File: src/rtl/tron_pkg.sv
// Shared constants and the probe FSM state type for the trail-map probe block.
package tron_pkg;

  localparam int GRID_W_DEF = 160;
  localparam int GRID_H_DEF = 120;
  localparam int ADDR_W_DEF = 15;

  localparam logic [7:0] CELL_EMPTY = 8'h01;
  localparam logic [7:0] CELL_RED   = 8'h02;
  localparam logic [7:0] CELL_BLUE  = 8'h03;
  localparam logic [7:0] CELL_WALL  = 8'h04;

  localparam logic [7:0] OUT_SAFE    = 8'h01;
  localparam logic [7:0] OUT_COLLIDE = 8'h00;

  localparam logic [2:0] GS_PLAY = 3'd1;

  typedef enum logic [3:0] {
    ST_IDLE,
    ST_LATCH,
    ST_RD_R,
    ST_RD_B,
    ST_CHK,
    ST_WR_R,
    ST_WR_B,
    ST_DONE,
    ST_CLEAR
  } probe_state_t;

endpackage

File: src/rtl/trail_probe_if.sv
// Single-port trail-map RAM bus: the probe is master, the RAM is slave.
interface trail_probe_if #(
  parameter int ADDR_W = 15
);
  logic [ADDR_W-1:0] mem_addr;
  logic              mem_we;
  logic [7:0]        mem_wdata;
  logic [7:0]        mem_rdata;

  modport master (output mem_addr, output mem_we, output mem_wdata, input mem_rdata);
  modport slave  (input mem_addr, input mem_we, input mem_wdata, output mem_rdata);
endinterface

File: src/rtl/trail_addr_calc.sv
// Grid cell (x, y) to linear RAM address, plus out-of-bounds flag.
module trail_addr_calc #(
  parameter int GRID_W = 160,
  parameter int GRID_H = 120,
  parameter int ADDR_W = 15
) (
  input  logic [7:0]        x,
  input  logic [7:0]        y,
  output logic [ADDR_W-1:0] addr,
  output logic              oob
);

  localparam logic [7:0] W_LIM = 8'(GRID_W);
  localparam logic [7:0] H_LIM = 8'(GRID_H);

  logic [ADDR_W-1:0] x_w;
  logic [ADDR_W-1:0] y_w;

  assign x_w = ADDR_W'(x);
  assign y_w = ADDR_W'(y);

  // y*160 as two shifts keeps this multiplier-free
  assign addr = (y_w << 7) + (y_w << 5) + x_w;
  assign oob  = (x >= W_LIM) || (y >= H_LIM);

endmodule

File: src/rtl/trail_probe.sv
// Per-frame head-cell probe of the trail-map RAM, with a full-map clear sweep.
//   state | meaning
//   IDLE  | wait for frame edge in PLAY or clear_start
//   LATCH | capture head coordinates
//   RD_R  | present red address (read)
//   RD_B  | present blue address, capture red cell
//   CHK   | capture blue cell, resolve collisions
//   WR_R  | mark red trail unless red collided
//   WR_B  | mark blue trail unless blue collided
//   DONE  | publish results, pulse probe_done
//   CLEAR | sweep every cell to CELL_EMPTY
module trail_probe
  import tron_pkg::*;
#(
  parameter int GRID_W = 160,
  parameter int GRID_H = 120,
  parameter int ADDR_W = 15
) (
  input  logic          Clk,
  input  logic          Reset,
  input  logic          frame_clk,
  input  logic [2:0]    Game_State,
  input  logic          clear_start,
  input  logic [7:0]    Red_X,
  input  logic [7:0]    Red_Y,
  input  logic [7:0]    Blue_X,
  input  logic [7:0]    Blue_Y,
  trail_probe_if.master mem,
  output logic [7:0]    red_color,
  output logic [7:0]    blue_color,
  output logic          busy,
  output logic          probe_done
);

  localparam logic [ADDR_W-1:0] LAST_ADDR = ADDR_W'(GRID_W * GRID_H - 1);

  probe_state_t      state, state_nxt;
  logic              frame_q;
  logic [7:0]        rx, ry, bx, by;
  logic [7:0]        red_cell;
  logic              red_col, blue_col;
  logic [ADDR_W-1:0] clr_addr;
  logic [ADDR_W-1:0] red_addr, blue_addr;
  logic              red_oob, blue_oob;
  logic              play, frame_rise, head_on, red_hit, blue_hit;

  trail_addr_calc #(.GRID_W(GRID_W), .GRID_H(GRID_H), .ADDR_W(ADDR_W)) u_calc_red (
    .x(rx), .y(ry), .addr(red_addr), .oob(red_oob)
  );

  trail_addr_calc #(.GRID_W(GRID_W), .GRID_H(GRID_H), .ADDR_W(ADDR_W)) u_calc_blue (
    .x(bx), .y(by), .addr(blue_addr), .oob(blue_oob)
  );

  assign play       = (Game_State == GS_PLAY);
  assign frame_rise = frame_clk & ~frame_q;
  assign head_on    = (rx == bx) && (ry == by);
  // oob forces a hit, so whatever the RAM returned for that bike is irrelevant
  assign red_hit    = red_oob | (red_cell != CELL_EMPTY) | head_on;
  assign blue_hit   = blue_oob | (mem.mem_rdata != CELL_EMPTY) | head_on;

  always_ff @(posedge Clk or negedge Reset) begin
    if (!Reset) state <= ST_IDLE;
    else        state <= state_nxt;
  end

  always_comb begin
    state_nxt     = state;
    mem.mem_addr  = '0;
    mem.mem_we    = 1'b0;
    mem.mem_wdata = 8'h00;
    busy          = 1'b1;
    case (state)
      ST_IDLE: begin
        busy = 1'b0;
        if (clear_start)              state_nxt = ST_CLEAR;
        else if (frame_rise && play)  state_nxt = ST_LATCH;
      end
      ST_LATCH: state_nxt = ST_RD_R;
      ST_RD_R: begin
        if (!red_oob) mem.mem_addr = red_addr;
        state_nxt = ST_RD_B;
      end
      ST_RD_B: begin
        if (!blue_oob) mem.mem_addr = blue_addr;
        state_nxt = ST_CHK;
      end
      ST_CHK: state_nxt = ST_WR_R;
      ST_WR_R: begin
        if (!red_col) begin
          mem.mem_addr  = red_addr;
          mem.mem_we    = 1'b1;
          mem.mem_wdata = CELL_RED;
        end
        state_nxt = ST_WR_B;
      end
      ST_WR_B: begin
        if (!blue_col) begin
          mem.mem_addr  = blue_addr;
          mem.mem_we    = 1'b1;
          mem.mem_wdata = CELL_BLUE;
        end
        state_nxt = ST_DONE;
      end
      ST_DONE: state_nxt = ST_IDLE;
      ST_CLEAR: begin
        mem.mem_addr  = clr_addr;
        mem.mem_we    = 1'b1;
        mem.mem_wdata = CELL_EMPTY;
        if (clr_addr == LAST_ADDR) state_nxt = ST_IDLE;
      end
      default: state_nxt = ST_IDLE;
    endcase
  end

  always_ff @(posedge Clk or negedge Reset) begin
    if (!Reset) begin
      frame_q    <= 1'b0;
      rx         <= 8'h00;
      ry         <= 8'h00;
      bx         <= 8'h00;
      by         <= 8'h00;
      red_cell   <= 8'h00;
      red_col    <= 1'b0;
      blue_col   <= 1'b0;
      clr_addr   <= '0;
      red_color  <= OUT_SAFE;
      blue_color <= OUT_SAFE;
      probe_done <= 1'b0;
    end else begin
      frame_q    <= frame_clk;
      probe_done <= 1'b0;
      case (state)
        ST_IDLE: begin
          clr_addr <= '0;
          if (!play) begin
            red_color  <= OUT_SAFE;
            blue_color <= OUT_SAFE;
          end
        end
        ST_LATCH: begin
          rx <= Red_X;
          ry <= Red_Y;
          bx <= Blue_X;
          by <= Blue_Y;
        end
        ST_RD_B: red_cell <= mem.mem_rdata;
        ST_CHK: begin
          red_col  <= red_hit;
          blue_col <= blue_hit;
        end
        ST_DONE: begin
          red_color  <= red_col  ? OUT_COLLIDE : OUT_SAFE;
          blue_color <= blue_col ? OUT_COLLIDE : OUT_SAFE;
          probe_done <= 1'b1;
        end
        ST_CLEAR: begin
          clr_addr <= clr_addr + 1'b1;
          if (clr_addr == LAST_ADDR) begin
            red_color  <= OUT_SAFE;
            blue_color <= OUT_SAFE;
          end
        end
        default: ;
      endcase
    end
  end

endmodule
File: src/flat_wrapper.sv
// flat-port wrapper written by rule: the top's interface ports become plain ports
module trail_probe_flat import tron_pkg::*;
#(
  parameter int GRID_W = 160,
  parameter int GRID_H = 120,
  parameter int ADDR_W = 15
)
  (Clk, Reset, frame_clk, Game_State, clear_start, Red_X, Red_Y, Blue_X, Blue_Y, red_color, blue_color, busy, probe_done, mem_mem_addr, mem_mem_we, mem_mem_wdata, mem_mem_rdata);
  trail_probe_if #(.ADDR_W(ADDR_W)) mem_i ();
  input  logic Clk;
  input  logic Reset;
  input  logic frame_clk;
  input  logic [2:0] Game_State;
  input  logic clear_start;
  input  logic [7:0] Red_X;
  input  logic [7:0] Red_Y;
  input  logic [7:0] Blue_X;
  input  logic [7:0] Blue_Y;
  output logic [7:0] red_color;
  output logic [7:0] blue_color;
  output logic busy;
  output logic probe_done;
  output wire logic [$bits(mem_i.mem_addr)-1:0] mem_mem_addr;
  output wire logic [$bits(mem_i.mem_we)-1:0] mem_mem_we;
  output wire logic [$bits(mem_i.mem_wdata)-1:0] mem_mem_wdata;
  input wire logic [$bits(mem_i.mem_rdata)-1:0] mem_mem_rdata;
  assign mem_mem_addr = mem_i.mem_addr;
  assign mem_mem_we = mem_i.mem_we;
  assign mem_mem_wdata = mem_i.mem_wdata;
  assign mem_i.mem_rdata = mem_mem_rdata;
  trail_probe #(.GRID_W(GRID_W), .GRID_H(GRID_H), .ADDR_W(ADDR_W)) u_core (.Clk(Clk), .Reset(Reset), .frame_clk(frame_clk), .Game_State(Game_State), .clear_start(clear_start), .Red_X(Red_X), .Red_Y(Red_Y), .Blue_X(Blue_X), .Blue_Y(Blue_Y), .mem(mem_i), .red_color(red_color), .blue_color(blue_color), .busy(busy), .probe_done(probe_done));
endmodule
File: config.mk
export PLATFORM = asap7
export DESIGN_NAME = trail_probe_flat
export DESIGN_NICKNAME = d
export VERILOG_FILES = /design/src/rtl/tron_pkg.sv /design/src/rtl/trail_probe_if.sv /design/src/rtl/trail_addr_calc.sv /design/src/rtl/trail_probe.sv /design/src/flat_wrapper.sv
export SDC_FILE = /design/constraint.sdc
export NUM_CORES = 1
export LEC_CHECK = 0
export ABC_AREA = 1
export ABC_CLOCK_PERIOD_IN_PS = 315
export CAP_MARGIN = 0
export CORE_AREA = 1 1 13.6 13.8
export CORNER = BC
export DETAILED_ROUTE_END_ITERATION = 12
export DIE_AREA = 0 0 14.6 14.8
export DONT_BUFFER_PORTS = 1
export PLACE_DENSITY_LB_ADDON = 0.1
export SLEW_MARGIN = 10
export SYNTH_ARGS = -nofsm -noshare
export SYNTH_HDL_FRONTEND = slang
export SYNTH_SLANG_ARGS = --single-unit
File: constraint.sdc
# times in ps, capacitances in fF
create_clock -name Clk -period 315 [get_ports Clk]
set_input_delay 31.5 -clock Clk [delete_from_list [all_inputs] [get_ports Clk]]
set_output_delay 31.5 -clock Clk [all_outputs]
set_load 0.5 [all_outputs]
# Word-level counts from Yosys, hierarchy flattened

Cells that the tools add are included.

Memories: 0
Input port bits: 47
Output and inout port bits: 42
Latch bits: 0
Register bits: 79
ROM bits: 0
Memory bits (writable): 0

Multipliers: 0
Add/sub/neg operators: 5
Muxes and demuxes: 24
Bitwise logic cells: 6
Reduce and logical (&&, ||, !) cells: 9
Shifts and indexed selects: 0
Equality and inequality tests: 17
Order comparisons: 4
Divide/modulo/power cells: 0

Operators by type and width:

| operator                                                                            | count |
|---|---|
| 15-bit case mux with 5 select lines                                                 | 1 |
| 8-bit case mux with 3 select lines                                                  | 3 |
| 15-bit 2-to-1 mux                                                                   | 4 |
| 4-bit case mux with 8 select lines                                                  | 1 |
| 15-bit by 13-bit adder with 15-bit output                                           | 2 |
| 15-bit by 8-bit adder with 15-bit output                                            | 2 |
| 15-bit case mux with 2 select lines                                                 | 1 |
| 4-bit by 3-bit equality test with 1-bit output, second input constant               | 4 |
| 8-bit equality test                                                                 | 2 |
| 8-bit by 7-bit greater-or-equal comparator with 1-bit output, second input constant | 2 |
| 8-bit greater-or-equal comparator, second input constant                            | 2 |
| 8-bit 2-to-1 mux                                                                    | 2 |
| 8-bit by 1-bit inequality test with 1-bit output, second input constant             | 2 |
| 15-bit by 1-bit adder with 15-bit output, second input constant                     | 1 |
| 15-bit equality test, second input constant                                         | 1 |
| 4-bit 2-to-1 mux                                                                    | 3 |
| 4-bit by 2-bit equality test with 1-bit output, second input constant               | 2 |
| 1-bit 2-to-1 mux                                                                    | 6 |
| 4-bit by 1-bit equality test with 1-bit output, second input constant               | 1 |
| 4-bit equality test, second input constant                                          | 1 |
| 4-bit logical NOT                                                                   | 1 |
| 2-bit 2-to-1 mux                                                                    | 2 |
| 1-bit OR                                                                            | 4 |
| 3-bit by 1-bit equality test with 1-bit output, second input constant               | 1 |
| 12 further kinds                                                                    | 14 |

# Longest topological paths before layout

Gate-level depths: netlist of run 1.

Depth in word-level cells: 6
Gate-level depth with buffers: 11

# Cells and area by module

From an unflattened synthesis of run 1, not the netlist that was laid out.

Cells, all modules: 705
Area total of the unflattened synthesis: 86.022 um^2

Modules (own cells, without submodules):

| module          | times used | area an instance (um^2) | seq. area each (um^2) | cells each |
|---|---|---|---|---|
| trail_probe     | 1          | 65.289                  | 24.640                | 505 |
| trail_addr_calc | 2          | 10.366                  | 0.000                 | 100 |

# Least setup slack after synthesis of run 1

No wires, ideal clock.

Kind: register to output
From: reg u_core.ry[2]
To: out mem_mem_addr[13]
Cell stages (with the launch flop): 11
Setup slack: 25.9 ps
Data arrival time: 257.6 ps
Cell sequence: DFFASRHQNx1 > FAx1 > INVx1 > NOR2x2 > FAx1 > NOR2x1 > OAI21x1 > OAI21x1 > XOR2x2 > NAND2x1 > NAND2x2

Cells in the longest elaborated chain, start to end: 4
Elaborated cells between the ends (all ways): 7

RTL lines:

| item                                                                                                                      | RTL line                                     | text |
|---|---|---|
| start, declared                                                                                                           | trail_probe.sv:39                            | `logic [7:0] rx, ry, bx, by;` |
| start signal, assigned                                                                                                    | trail_probe.sv:143                           | `ry <= Red_Y;` |
| 15-bit by 13-bit adder with 15-bit output or 8-bit by 7-bit greater-or-equal comparator with 1-bit output (tied branches) | trail_addr_calc.sv:23, trail_addr_calc.sv:24 |  |
| 15-bit by 8-bit adder with 15-bit output or 1-bit logical OR (tied branches)                                              | trail_addr_calc.sv:23, trail_addr_calc.sv:24 |  |
| 15-bit 2-to-1 mux (on tied branches)                                                                                      | trail_probe.sv:90, trail_probe.sv:81         |  |
| 15-bit case mux with 5 select lines *                                                                                     | trail_probe.sv:73                            | `case (state)` |
| end, declared                                                                                                             | flat_wrapper.sv:23                           | `output wire logic [$bits(mem_i.mem_addr)-1:0] mem_mem_addr;` |

Mark *: on every way between the ends. The rest lies on a longest branch, timed or not.

# Worst setup path in the final report of run 1

From: reg u_core.rx[7]
To: out mem_mem_addr[13]

Cells in the longest elaborated chain, start to end: 4
Elaborated cells between the ends (all ways): 6

RTL lines:

| item                                                                             | RTL line           | text |
|---|---|---|
| start, declared                                                                  | trail_probe.sv:39  |  |
| start signal, assigned                                                           | trail_probe.sv:142 | `rx <= Red_X;` |
| branches (longest 3 deep; another with 15-bit by 8-bit adder with 15-bit output) | --                 |  |
| 15-bit case mux with 5 select lines *                                            | trail_probe.sv:73  |  |

Every way passes the cells marked *.

==> metrics.txt, run 1 <==
final cell count without fillers=787; syn avg cell area=~0.13 um2; CP Max Fanout=3; final count of pins violating max slew=0; Skew-Pair Late Insertion Delay=47 ps; status=finished, violations left; DRC violation count after routing=0; WP buf/inv=1; share of cells above drive strength 1=0.316; CP endpoint kind=primary output; M4 routed WL=105 um; Post-layout nets=739; Die X=approximately 15 um; Initial Utilization=0.459; crit path launch type=flop; Area growth syn-to-layout=16.8%; global route total overflow=0; VDD IR max=0.00355 V; reg-to-reg startpoint=u_core.state[2]; Final Routed Wirelength=1570 um; r2r endpoint=u_core.by[2]; Setup TNS Final=-9.54 ps; Worst Hold End=u_core.state[0]; clock transition at the registers of the reported paths=17 ps; Initial DRC Count=~150; Critical Path AT=293 ps; Yosys top cell area share=0.337; violated checks=negative setup slack; post-synth top area cell=DFFASRHQNx1; Post-synth ARST share=1.00; post-synth cell types=42; I/O pin cnt=a little under 90; Die Y=14.8 um; Syn Inst Count=544; largest net degree at the start of global routing=66; Area contributors post-synth=DFFASRHQNx1 34%, XOR2x2 9.2%, AO21x1 5.9%, NOR2x1 4.8%, AND3x1 4.3%; GR Util All Layers=0.0905; antenna cells=0; CTS H-tree depth=3; Synth Cell Area=73.0 um2; final setup vio count=1; via/cell ratio=6.68; share of the clock period used by the worst path=1.03; Min Clock Period, post-route=325 ps; full die area=216 um2; RSZ-0062 raised after global routing=yes; row cnt=47; Core ar.=159 um2; CP top delay family=adder cells; Fin. Hold Viols=0; critical path type=flop to primary output; final instance area=85.3 um2; YS warnings=1; Seq. cell area=24.6 um2; Layout Utilization=0.536; TritonRoute pass-1 iters=4; hold path cells=3; CTS Buffer Depth=2; CP required=284 ps; cell depth of the worst flop-to-flop path=6; final setup margin=-9.54 ps; Leak=~47 nW; CP peak stage delay=~55 ps; TritonCTS clock tree=done; fillers=884; Main synth FF type=DFFASRHQNx1; Reg2Reg Setup Slack=65 ps; vias in the first global route=4877; Seq cells post-synth=65; slowest stage cell, crit path=FAx1; P per Cell Area=about 17000 nW/um2; worst hold start=Game_State[1]; M3 routed WL=about 770 um; DR vias=5254; clock sink count=65; Least-Margin Pin Slew=around 120 ps; M2 wire length=640 um; global-route wire length before repair=2430 um; Post-DP HPWL=1210 um; CP cell instances=FAx1 -> INVx1 -> NOR2x2 -> FAx1 -> NOR2x1 -> OAI21x1 -> OAI21x1 -> XOR2x2 -> NAND2x2 -> NAND2x2; Max-Slew Margin vs Limit=0.622; Placed Cells incl. Taps=686; worst min-delay path class=input port to flop; root buffer selected by CTS=BUFx4; Port Buf Inserts=0; final RePlAce weighted congestion=0.578; fmax=3080 MHz; Post-DRT Antenna Nets=0; Multi-input gate area=41.3 um2; number of buffers created by CTS=9; average wire per cell in the routed design=2.00 um; MaxCap Viol Count=0; worst clock skew=2.85 ps; Seq/Total Area, Yosys=0.337; dpl cell area=76.3 um2
## logic make-up (layout without fill, tap and decap cells)
logic type / after synthesis / after routing / synth area share
adder cells (fa/ha/maj): 4 / 4 / 0.0112
buffers and inverters: 111 / 177 / 0.0968
other: 2 / 85 / 0.00120
XOR/XNOR: 54 / 54 / 0.120
AND/OR/NAND/NOR: 160 / 160 / 0.211
AO/OA/AOI/OAI: 148 / 148 / 0.222
flip-flops: 65 / 65 / 0.337
## registers in the layout (all words and copies together), names as in the netlist
| signal | flops |
|---|---|
| u_core.blue_col | 1 |
| u_core.blue_color | 1 |
| u_core.bx | 8 |
| u_core.by | 8 |
| u_core.clr_addr | 15 |
| u_core.frame_q | 1 |
| u_core.probe_done | 1 |
| u_core.red_cell | 8 |
| u_core.red_col | 1 |
| u_core.red_color | 1 |
| u_core.rx | 8 |
| u_core.ry | 8 |
| u_core.state | 4 |
## cell usage after synthesis (4+ instances only)
library cell and instances:
DFFASRHQNx1 65, NAND2x2 9, OR4x1 10, AO221x1 4
NOR2x1 40, OAI21x1 23, AND3x1 36, BUFx6f 9
AO32x1 4, OA21x2 21, NOR2x2 4, AND2x2 12
XOR2x2 42, XOR2x1 7, AO21x1 49, INVx1 58
AOI21x1 22, OAI22x1 5, FAx1 4, NAND2x1 36
INVx2 5, BUFx3 4, AND4x1 5, BUFx2 32
AOI22x1 7, AO22x1 8
## power by group
part | internal [mW] | leakage [nW] | switching, mW | total, mW
Clock | 0.164 | 1.80 | 0.117 | 0.281
Combinational | 0.401 | 38.5 | 0.339 | 0.740
Sequential | 0.319 | 7.13 | 0.0916 | 0.410
## worst max-delay path by stage
| stage | endpoint | depth (start not counted) | slack, ps | from |
|---|---|---|---|---|
| finish | mem_mem_addr[13] | 10 | -10 | u_core.rx[7] |
| global placement | mem_mem_addr[13] | 10 | 30 | u_core.rx[7] |
| CTS | mem_mem_addr[13] | 10 | -14 | u_core.ry[2] |
| global route | mem_mem_addr[13] | 10 | -22 | u_core.rx[7] |
| floorplan | mem_mem_addr[13] | 10 | 26 | u_core.ry[2] |
| detailed placement | mem_mem_addr[13] | 10 | 26 | u_core.rx[7] |
## per-layer routing
metal  GRT usage  share of wire  up-vias
M5        0.0283          0.039        0
M7             0              0        -
M2         0.209           0.41     2976
M3         0.177           0.49      254
M4        0.0275          0.067       58
M6             0              0        0
M1             -              -     1966
## cell usage in the layout, fill, tap and decap left out, drive strengths merged, types with 23 or more instances in the layout
master / synthesis / layout
AND3: 36 / 36
AO21: 50 / 50
BUF: 45 / 109
DFFASRHQN: 65 / 65
INV: 66 / 68
NAND2: 45 / 45
NOR2: 44 / 44
OAI21: 23 / 23
TIEHI: 1 / 65
XOR2: 49 / 49
## repair_timing
item | CTS | global route
hold buffers | 69 | 1
pin swaps | 5 | 10
setup endpoints to repair | 2 | 10
gates resized for setup | 0 | 2
setup buffers | 6 | 8
endpoints found under the hold margin | 108 | 3
## layout make-up
type	count	share of cell area
Inverter	66	0.0361
Multi-Input combinational cell	366	0.484
Tap cell	94	0.0321
Clock buffer	14	0.0231
Tie cell	85	0.0436
Sequential cell	65	0.289
Clock inverter	2	0.00205
Timing Repair Buffer	95	0.0896
## worst min-delay path, stage by stage
cell and delay (ps):
OR5x1 15, AOI21x1 7, OA21x2 11
## stage by stage
| stage | power, mW | setup slack, ps | hold slack, ps |
|---|---|---|---|
| after floorplan | 1.04 | 25.9 | 5.71 |
| after global placement | 1.07 | 29.8 | 18.3 |
| after detailed placement | 1.08 | 26.4 | 18.3 |
| after CTS | 1.41 | -13.7 | 1.73 |
| after global routing | 1.48 | -22.0 | 1.87 |
| final | 1.43 | -9.54 | 4.41 |
(Power assumes the default switching activity.)
==> run 2, diff against run 1 <==
Settings changed: ABC_CLOCK_PERIOD_IN_PS 315 to 350.
Clock period 315 ps to 350 ps, I/O delays scaled along.
==> metrics.txt, run 2 (synthesis results as in run 1) <==
status=finished clean; final RePlAce weighted congestion=0.581; Die Y=14.8 um; max FFs per register=15; hold slack=6.91 ps; CP top delay family=simple AND/OR/NAND/NOR gates; CTS H-tree depth=3; CTS Buffer Depth=2; final count of pins violating max slew=0; row cnt=47; P per Cell Area=~15000 nW/um2; root buffer selected by CTS=BUFx4; worst clock skew=2.62 ps; Critical Path AT=305 ps; VDD IR max=0.00315 V; clock transition at the registers of the reported paths=16 ps; clock sink count=65; global-route wire length before repair=~2400 um; GR Util All Layers=0.0885; global route total overflow=0; Skew-Pair Late Insertion Delay=about 47 ps; Core ar.=~160 um2; Largest Register=u_core.clr_addr; largest net degree at the start of global routing=66; Reg2Reg Setup Slack=98 ps; Least-Margin Pin Slew=258 ps; crit path launch type=flop; Layout Utilization=0.524; average wire per cell in the routed design=2.01 um; fillers=903; I/O pin cnt=~90; slowest stage cell, crit path=DFFASRHQNx1; Leak=around 45 nW; TritonRoute pass-1 iters=3; CP endpoint kind=primary output; CP cell instances=AND2x2 -> AND2x2 -> AO21x1 -> INVx4 -> OAI22x1 -> AO21x1; CP Max Fanout=21; number of buffers created by CTS=9; final setup vio count=0; CP required=315 ps; antenna cells=0; Die X=14.6 um; DRC violation count after routing=0; RSZ-0062 raised after global routing=no; Post-DP HPWL=1200 um; most frequent cells in the layout=72 x BUFx2, 65 x DFFASRHQNx1, 65 x TIEHIx1, 58 x INVx1, 49 x AO21x1; Initial Utilization=0.459; Final Routed Wirelength=between 1500 and 2000 um; Port Buf Inserts=0; MaxCap Viol Count=0; worst min-delay path class=input port to flop; DR vias=~5100; fmax=2940 MHz; Initial DRC Count=105; Max-Slew Margin vs Limit=0.194; TritonCTS clock tree=done; Post-layout nets=725; Setup TNS Final=0 ps; full die area=216 um2; share of the clock period used by the worst path=0.970; Post-DRT Antenna Nets=0; WP buf/inv=1; via/cell ratio=6.62; Min Clock Period, post-route=340 ps; Pwr Total=1.23 mW; share of cells above drive strength 1=0.299; Fin. Hold Viols=0; Area growth syn-to-layout=14.2%; vias in the first global route=4776; CP peak stage delay=60 ps; most common cell after layout, fill and taps aside=BUFx2; critical path type=flop to primary output
==> run 2: changes by cell type in the layout (fill, tap and decap cells not counted), moves of 2 or more <==
cell / before / now
BUFx2: 70 / 72
BUFx12: 3 / 1
BUFx3: 22 / 11
BUFx6f: 2 / 0
INVx4: 4 / 2
==> run 2: final timing paths <==
kind | from | end | cells after the start
min in group asynchronous | Reset | u_core.clr_addr[11] | 1
setup / recovery | u_core.state[2] | mem_mem_addr[4] | 6
max in group asynchronous | Reset | u_core.red_color[0] | 1
hold reg to reg | u_core.clr_addr[9] | u_core.clr_addr[9] | 1
setup reg to reg | u_core.state[0] | u_core.blue_color[0] | 8
hold / removal | Game_State[1] | u_core.state[0] | 3
==> run 2: stage by stage <==
| stage | setup WS (ps) | area [um2] | cells |
|---|---|---|---|
| after floorplan | 57.4 | 76.7 | 627 |
| after detailed placement | 43.2 | 75.6 | 678 |
| after global placement | 46.6 | 75.6 | 678 |
| final | 10.4 | 83.4 | 773 |
| after CTS | 1.63 | 82.5 | 762 |
| after global routing | 0.0828 | 83.4 | 773 |
==> run 2: metal layers <==
| layer | track usage | routed length (um) | vias up | share of wire |
|---|---|---|---|---|
| M1 | - | - | 1939 | - |
| M2 | 0.201 | 632 | 2857 | 0.41 |
| M3 | 0.172 | 736 | 259 | 0.47 |
| M4 | 0.0293 | 112 | 63 | 0.072 |
| M5 | 0.0310 | 71 | 0 | 0.046 |
| M6 | 0 | 0 | 0 | 0 |
| M7 | 0 | 0 | - | 0 |
==> run 2: repair_timing <==
item,4_1_cts,5_1_grt
hold buffers,65,5
resized for setup,0,0
setup endpoints to repair,2,1
hold endpoints to repair,107,5
pin swaps,2,1
setup buffers,3,6
==> run 2: cell type report <==
class,instances,area (um2),share of cell area
clock buffers,15,1.82,0.0219
tie cells,85,3.72,0.0446
well taps,94,2.74,0.0329
flip-flops and latches,65,24.6,0.296
inverters,66,3.08,0.0369
repair buffers,81,6.07,0.0728
clock inverters,1,0.0729,0.000874
multi-input cells,366,41.2,0.495
==> run 2: power by group <==
part,total (mW),internal [mW],switching (mW)
Clock,0.228,0.127,0.101
Sequential,0.378,0.288,0.0906
Combinational,0.627,0.339,0.288
==> run 2: worst register-to-register path: stages, from the launching register on <==
cell and delay, ps:
DFFASRHQNx1 60, AND2x2 33, AND3x1 49, INVx2 28, AO21x1 20, OAI21x1 16, INVx2 9, NAND2x1 11
AOI22x1 13
==> run 3, diff against run 2 <==
Settings changed: ABC_CLOCK_PERIOD_IN_PS 350 to 290.
Clock period 350 ps to 290 ps, I/O delays scaled along.
==> metrics.txt, run 3 (synthesis results as in run 1) <==
status=finished, violations left; violated checks=negative setup slack; Multi-input gate area=41.3 um2; Initial Utilization=0.459; DR vias=5253; critical path type=flop to primary output; dpl cell area=76.6 um2; Die X=14.6 um; most frequent cells in the layout=73 x BUFx2, 65 x DFFASRHQNx1, 65 x TIEHIx1, 58 x INVx1, 49 x AO21x1; row cnt=between 40 and 50; Max-Slew Margin vs Limit=0.152; worst hold start=Blue_Y[5]; global-route wire length before repair=2460 um; Worst Hold End=u_core.by[5]; worst clock skew=slightly above 3 ps; CP required=about 260 ps; Largest Register=u_core.clr_addr; final setup margin=-26.9 ps; GR Util All Layers=0.0918; global route total overflow=0; cell depth of the worst flop-to-flop path=7; worst slack at placement=6.63 ps; Core ar.=approximately 160 um2; final setup vio count=6; Least-Margin Pin Slew=271 ps; Post-layout nets=758; Die Y=14.8 um; r2r endpoint=u_core.rx[0]; clock sink count=65; share of the clock period used by the worst path=1.09; hold slack=about 2.8 ps; antenna cells=0; RSZ-0062 raised after global routing=yes; Skew-Pair Late Insertion Delay=between 40 and 50 ps; max FFs per register=15; P per Cell Area=17800 nW/um2; final count of pins violating max slew=0; Port Buf Inserts=0; Min Clock Period, post-route=317 ps; final instance area=between 80 and 90 um2; Reg2Reg Setup Slack=46 ps; MaxCap Viol Count=0; CTS Buffer Depth=2; TritonRoute pass-1 iters=4; Post-DP HPWL=between 1000 and 1500 um; hold path cells=3; worst min-delay path class=input port to flop; full die area=216 um2; CP peak stage delay=52 ps; final RePlAce weighted congestion=0.576; reg-to-reg startpoint=u_core.state[1]; CP cell instances=FAx1 -> INVx1 -> NOR2x2 -> FAx1 -> NOR2x1 -> OAI21x1 -> OAI21x1 -> XOR2x2 -> NAND2x1 -> NAND2x2; Post-DRT Antenna Nets=0; Seq. cell area=24.6 um2; most common cell after layout, fill and taps aside=BUFx2; fmax=roughly 3200 MHz; Critical Path AT=288 ps; CP Max Fanout=3; Leak=49.1 nW; largest net degree at the start of global routing=66; Final Routed Wirelength=1590 um; crit path launch type=flop; slowest stage cell, crit path=FAx1; number of buffers created by CTS=9; VDD IR max=0.00544 V; vias in the first global route=just under 5000; via/cell ratio=6.52; WP buf/inv=1; I/O pin cnt=89; average wire per cell in the routed design=1.97 um; CP endpoint kind=primary output; TritonCTS clock tree=done; Initial DRC Count=51; CP top delay family=adder cells; DRC violation count after routing=0; Area growth syn-to-layout=18.5%; share of cells above drive strength 1=0.333; CTS H-tree depth=3; clock transition at the registers of the reported paths=between 15 and 20 ps; Fin. Hold Viols=0; fillers=887; root buffer selected by CTS=BUFx4; Setup TNS Final=-51.5 ps
-- run 3: cell count changes in the layout (fill, tap and decap cells not counted), sizes merged --
cell,previous run,this run
BUF,96,125
INV,67,71
-- run 3: what timing repair did --
action | CTS | global route
gates resized for setup | 0 | 3
pin swaps | 12 | 15
hold endpoints to repair | 108 | 2
setup buffers | 15 | 14
setup endpoints to repair | 10 | 14
hold buffers | 71 | 2
-- run 3: worst max path at each step --
| stage | startpoint | endpoint | slack (ps) | depth (start not counted) |
|---|---|---|---|---|
| floorplan | u_core.ry[2] | mem_mem_addr[13] | 3 | 10 |
| global placement | u_core.ry[2] | mem_mem_addr[13] | 10 | 10 |
| detailed placement | u_core.ry[2] | mem_mem_addr[13] | 7 | 10 |
| CTS | u_core.ry[0] | mem_mem_addr[13] | -34 | 10 |
| global route | u_core.ry[2] | mem_mem_addr[13] | -43 | 10 |
| finish | u_core.ry[2] | mem_mem_addr[13] | -27 | 10 |
-- run 3: final cells by class --
type,count,share of cell area
clock buffers,11,0.0160
flip-flops and latches,65,0.285
multi-input cells,366,0.478
repair buffers,114,0.106
inverters,66,0.0357
well taps,94,0.0317
clock inverters,5,0.00505
tie cells,85,0.0430
-- run 3: report_power, final --
group          internal [mW]  switching, mW
combinational          0.456          0.385
sequential             0.346         0.0855
clock                  0.131          0.139
total                  0.933          0.609
-- run 3: per-stage QoR --
step / utilization / cells / power (mW)
floorplan: - / 627 / 1.13
global placement: 0.482 / 689 / 1.17
detailed placement: 0.482 / 689 / 1.17
CTS: 0.534 / 791 / 1.52
global route: 0.544 / 806 / 1.59
finish: 0.544 / 806 / 1.54
-- run 3: routing by layer --
metal,track usage,up-vias,wire length (um)
M4,0.0271,62,129
M7,0,-,0
M3,0.187,258,772
M2,0.203,2926,618
M5,0.0298,0,67
M6,0,0,0
M1,-,2007,-
-- run 3: tightest hold or removal path, stage by stage --
cell    delay, ps
BUFx2          11
AND3x1         11
AO21x1         12
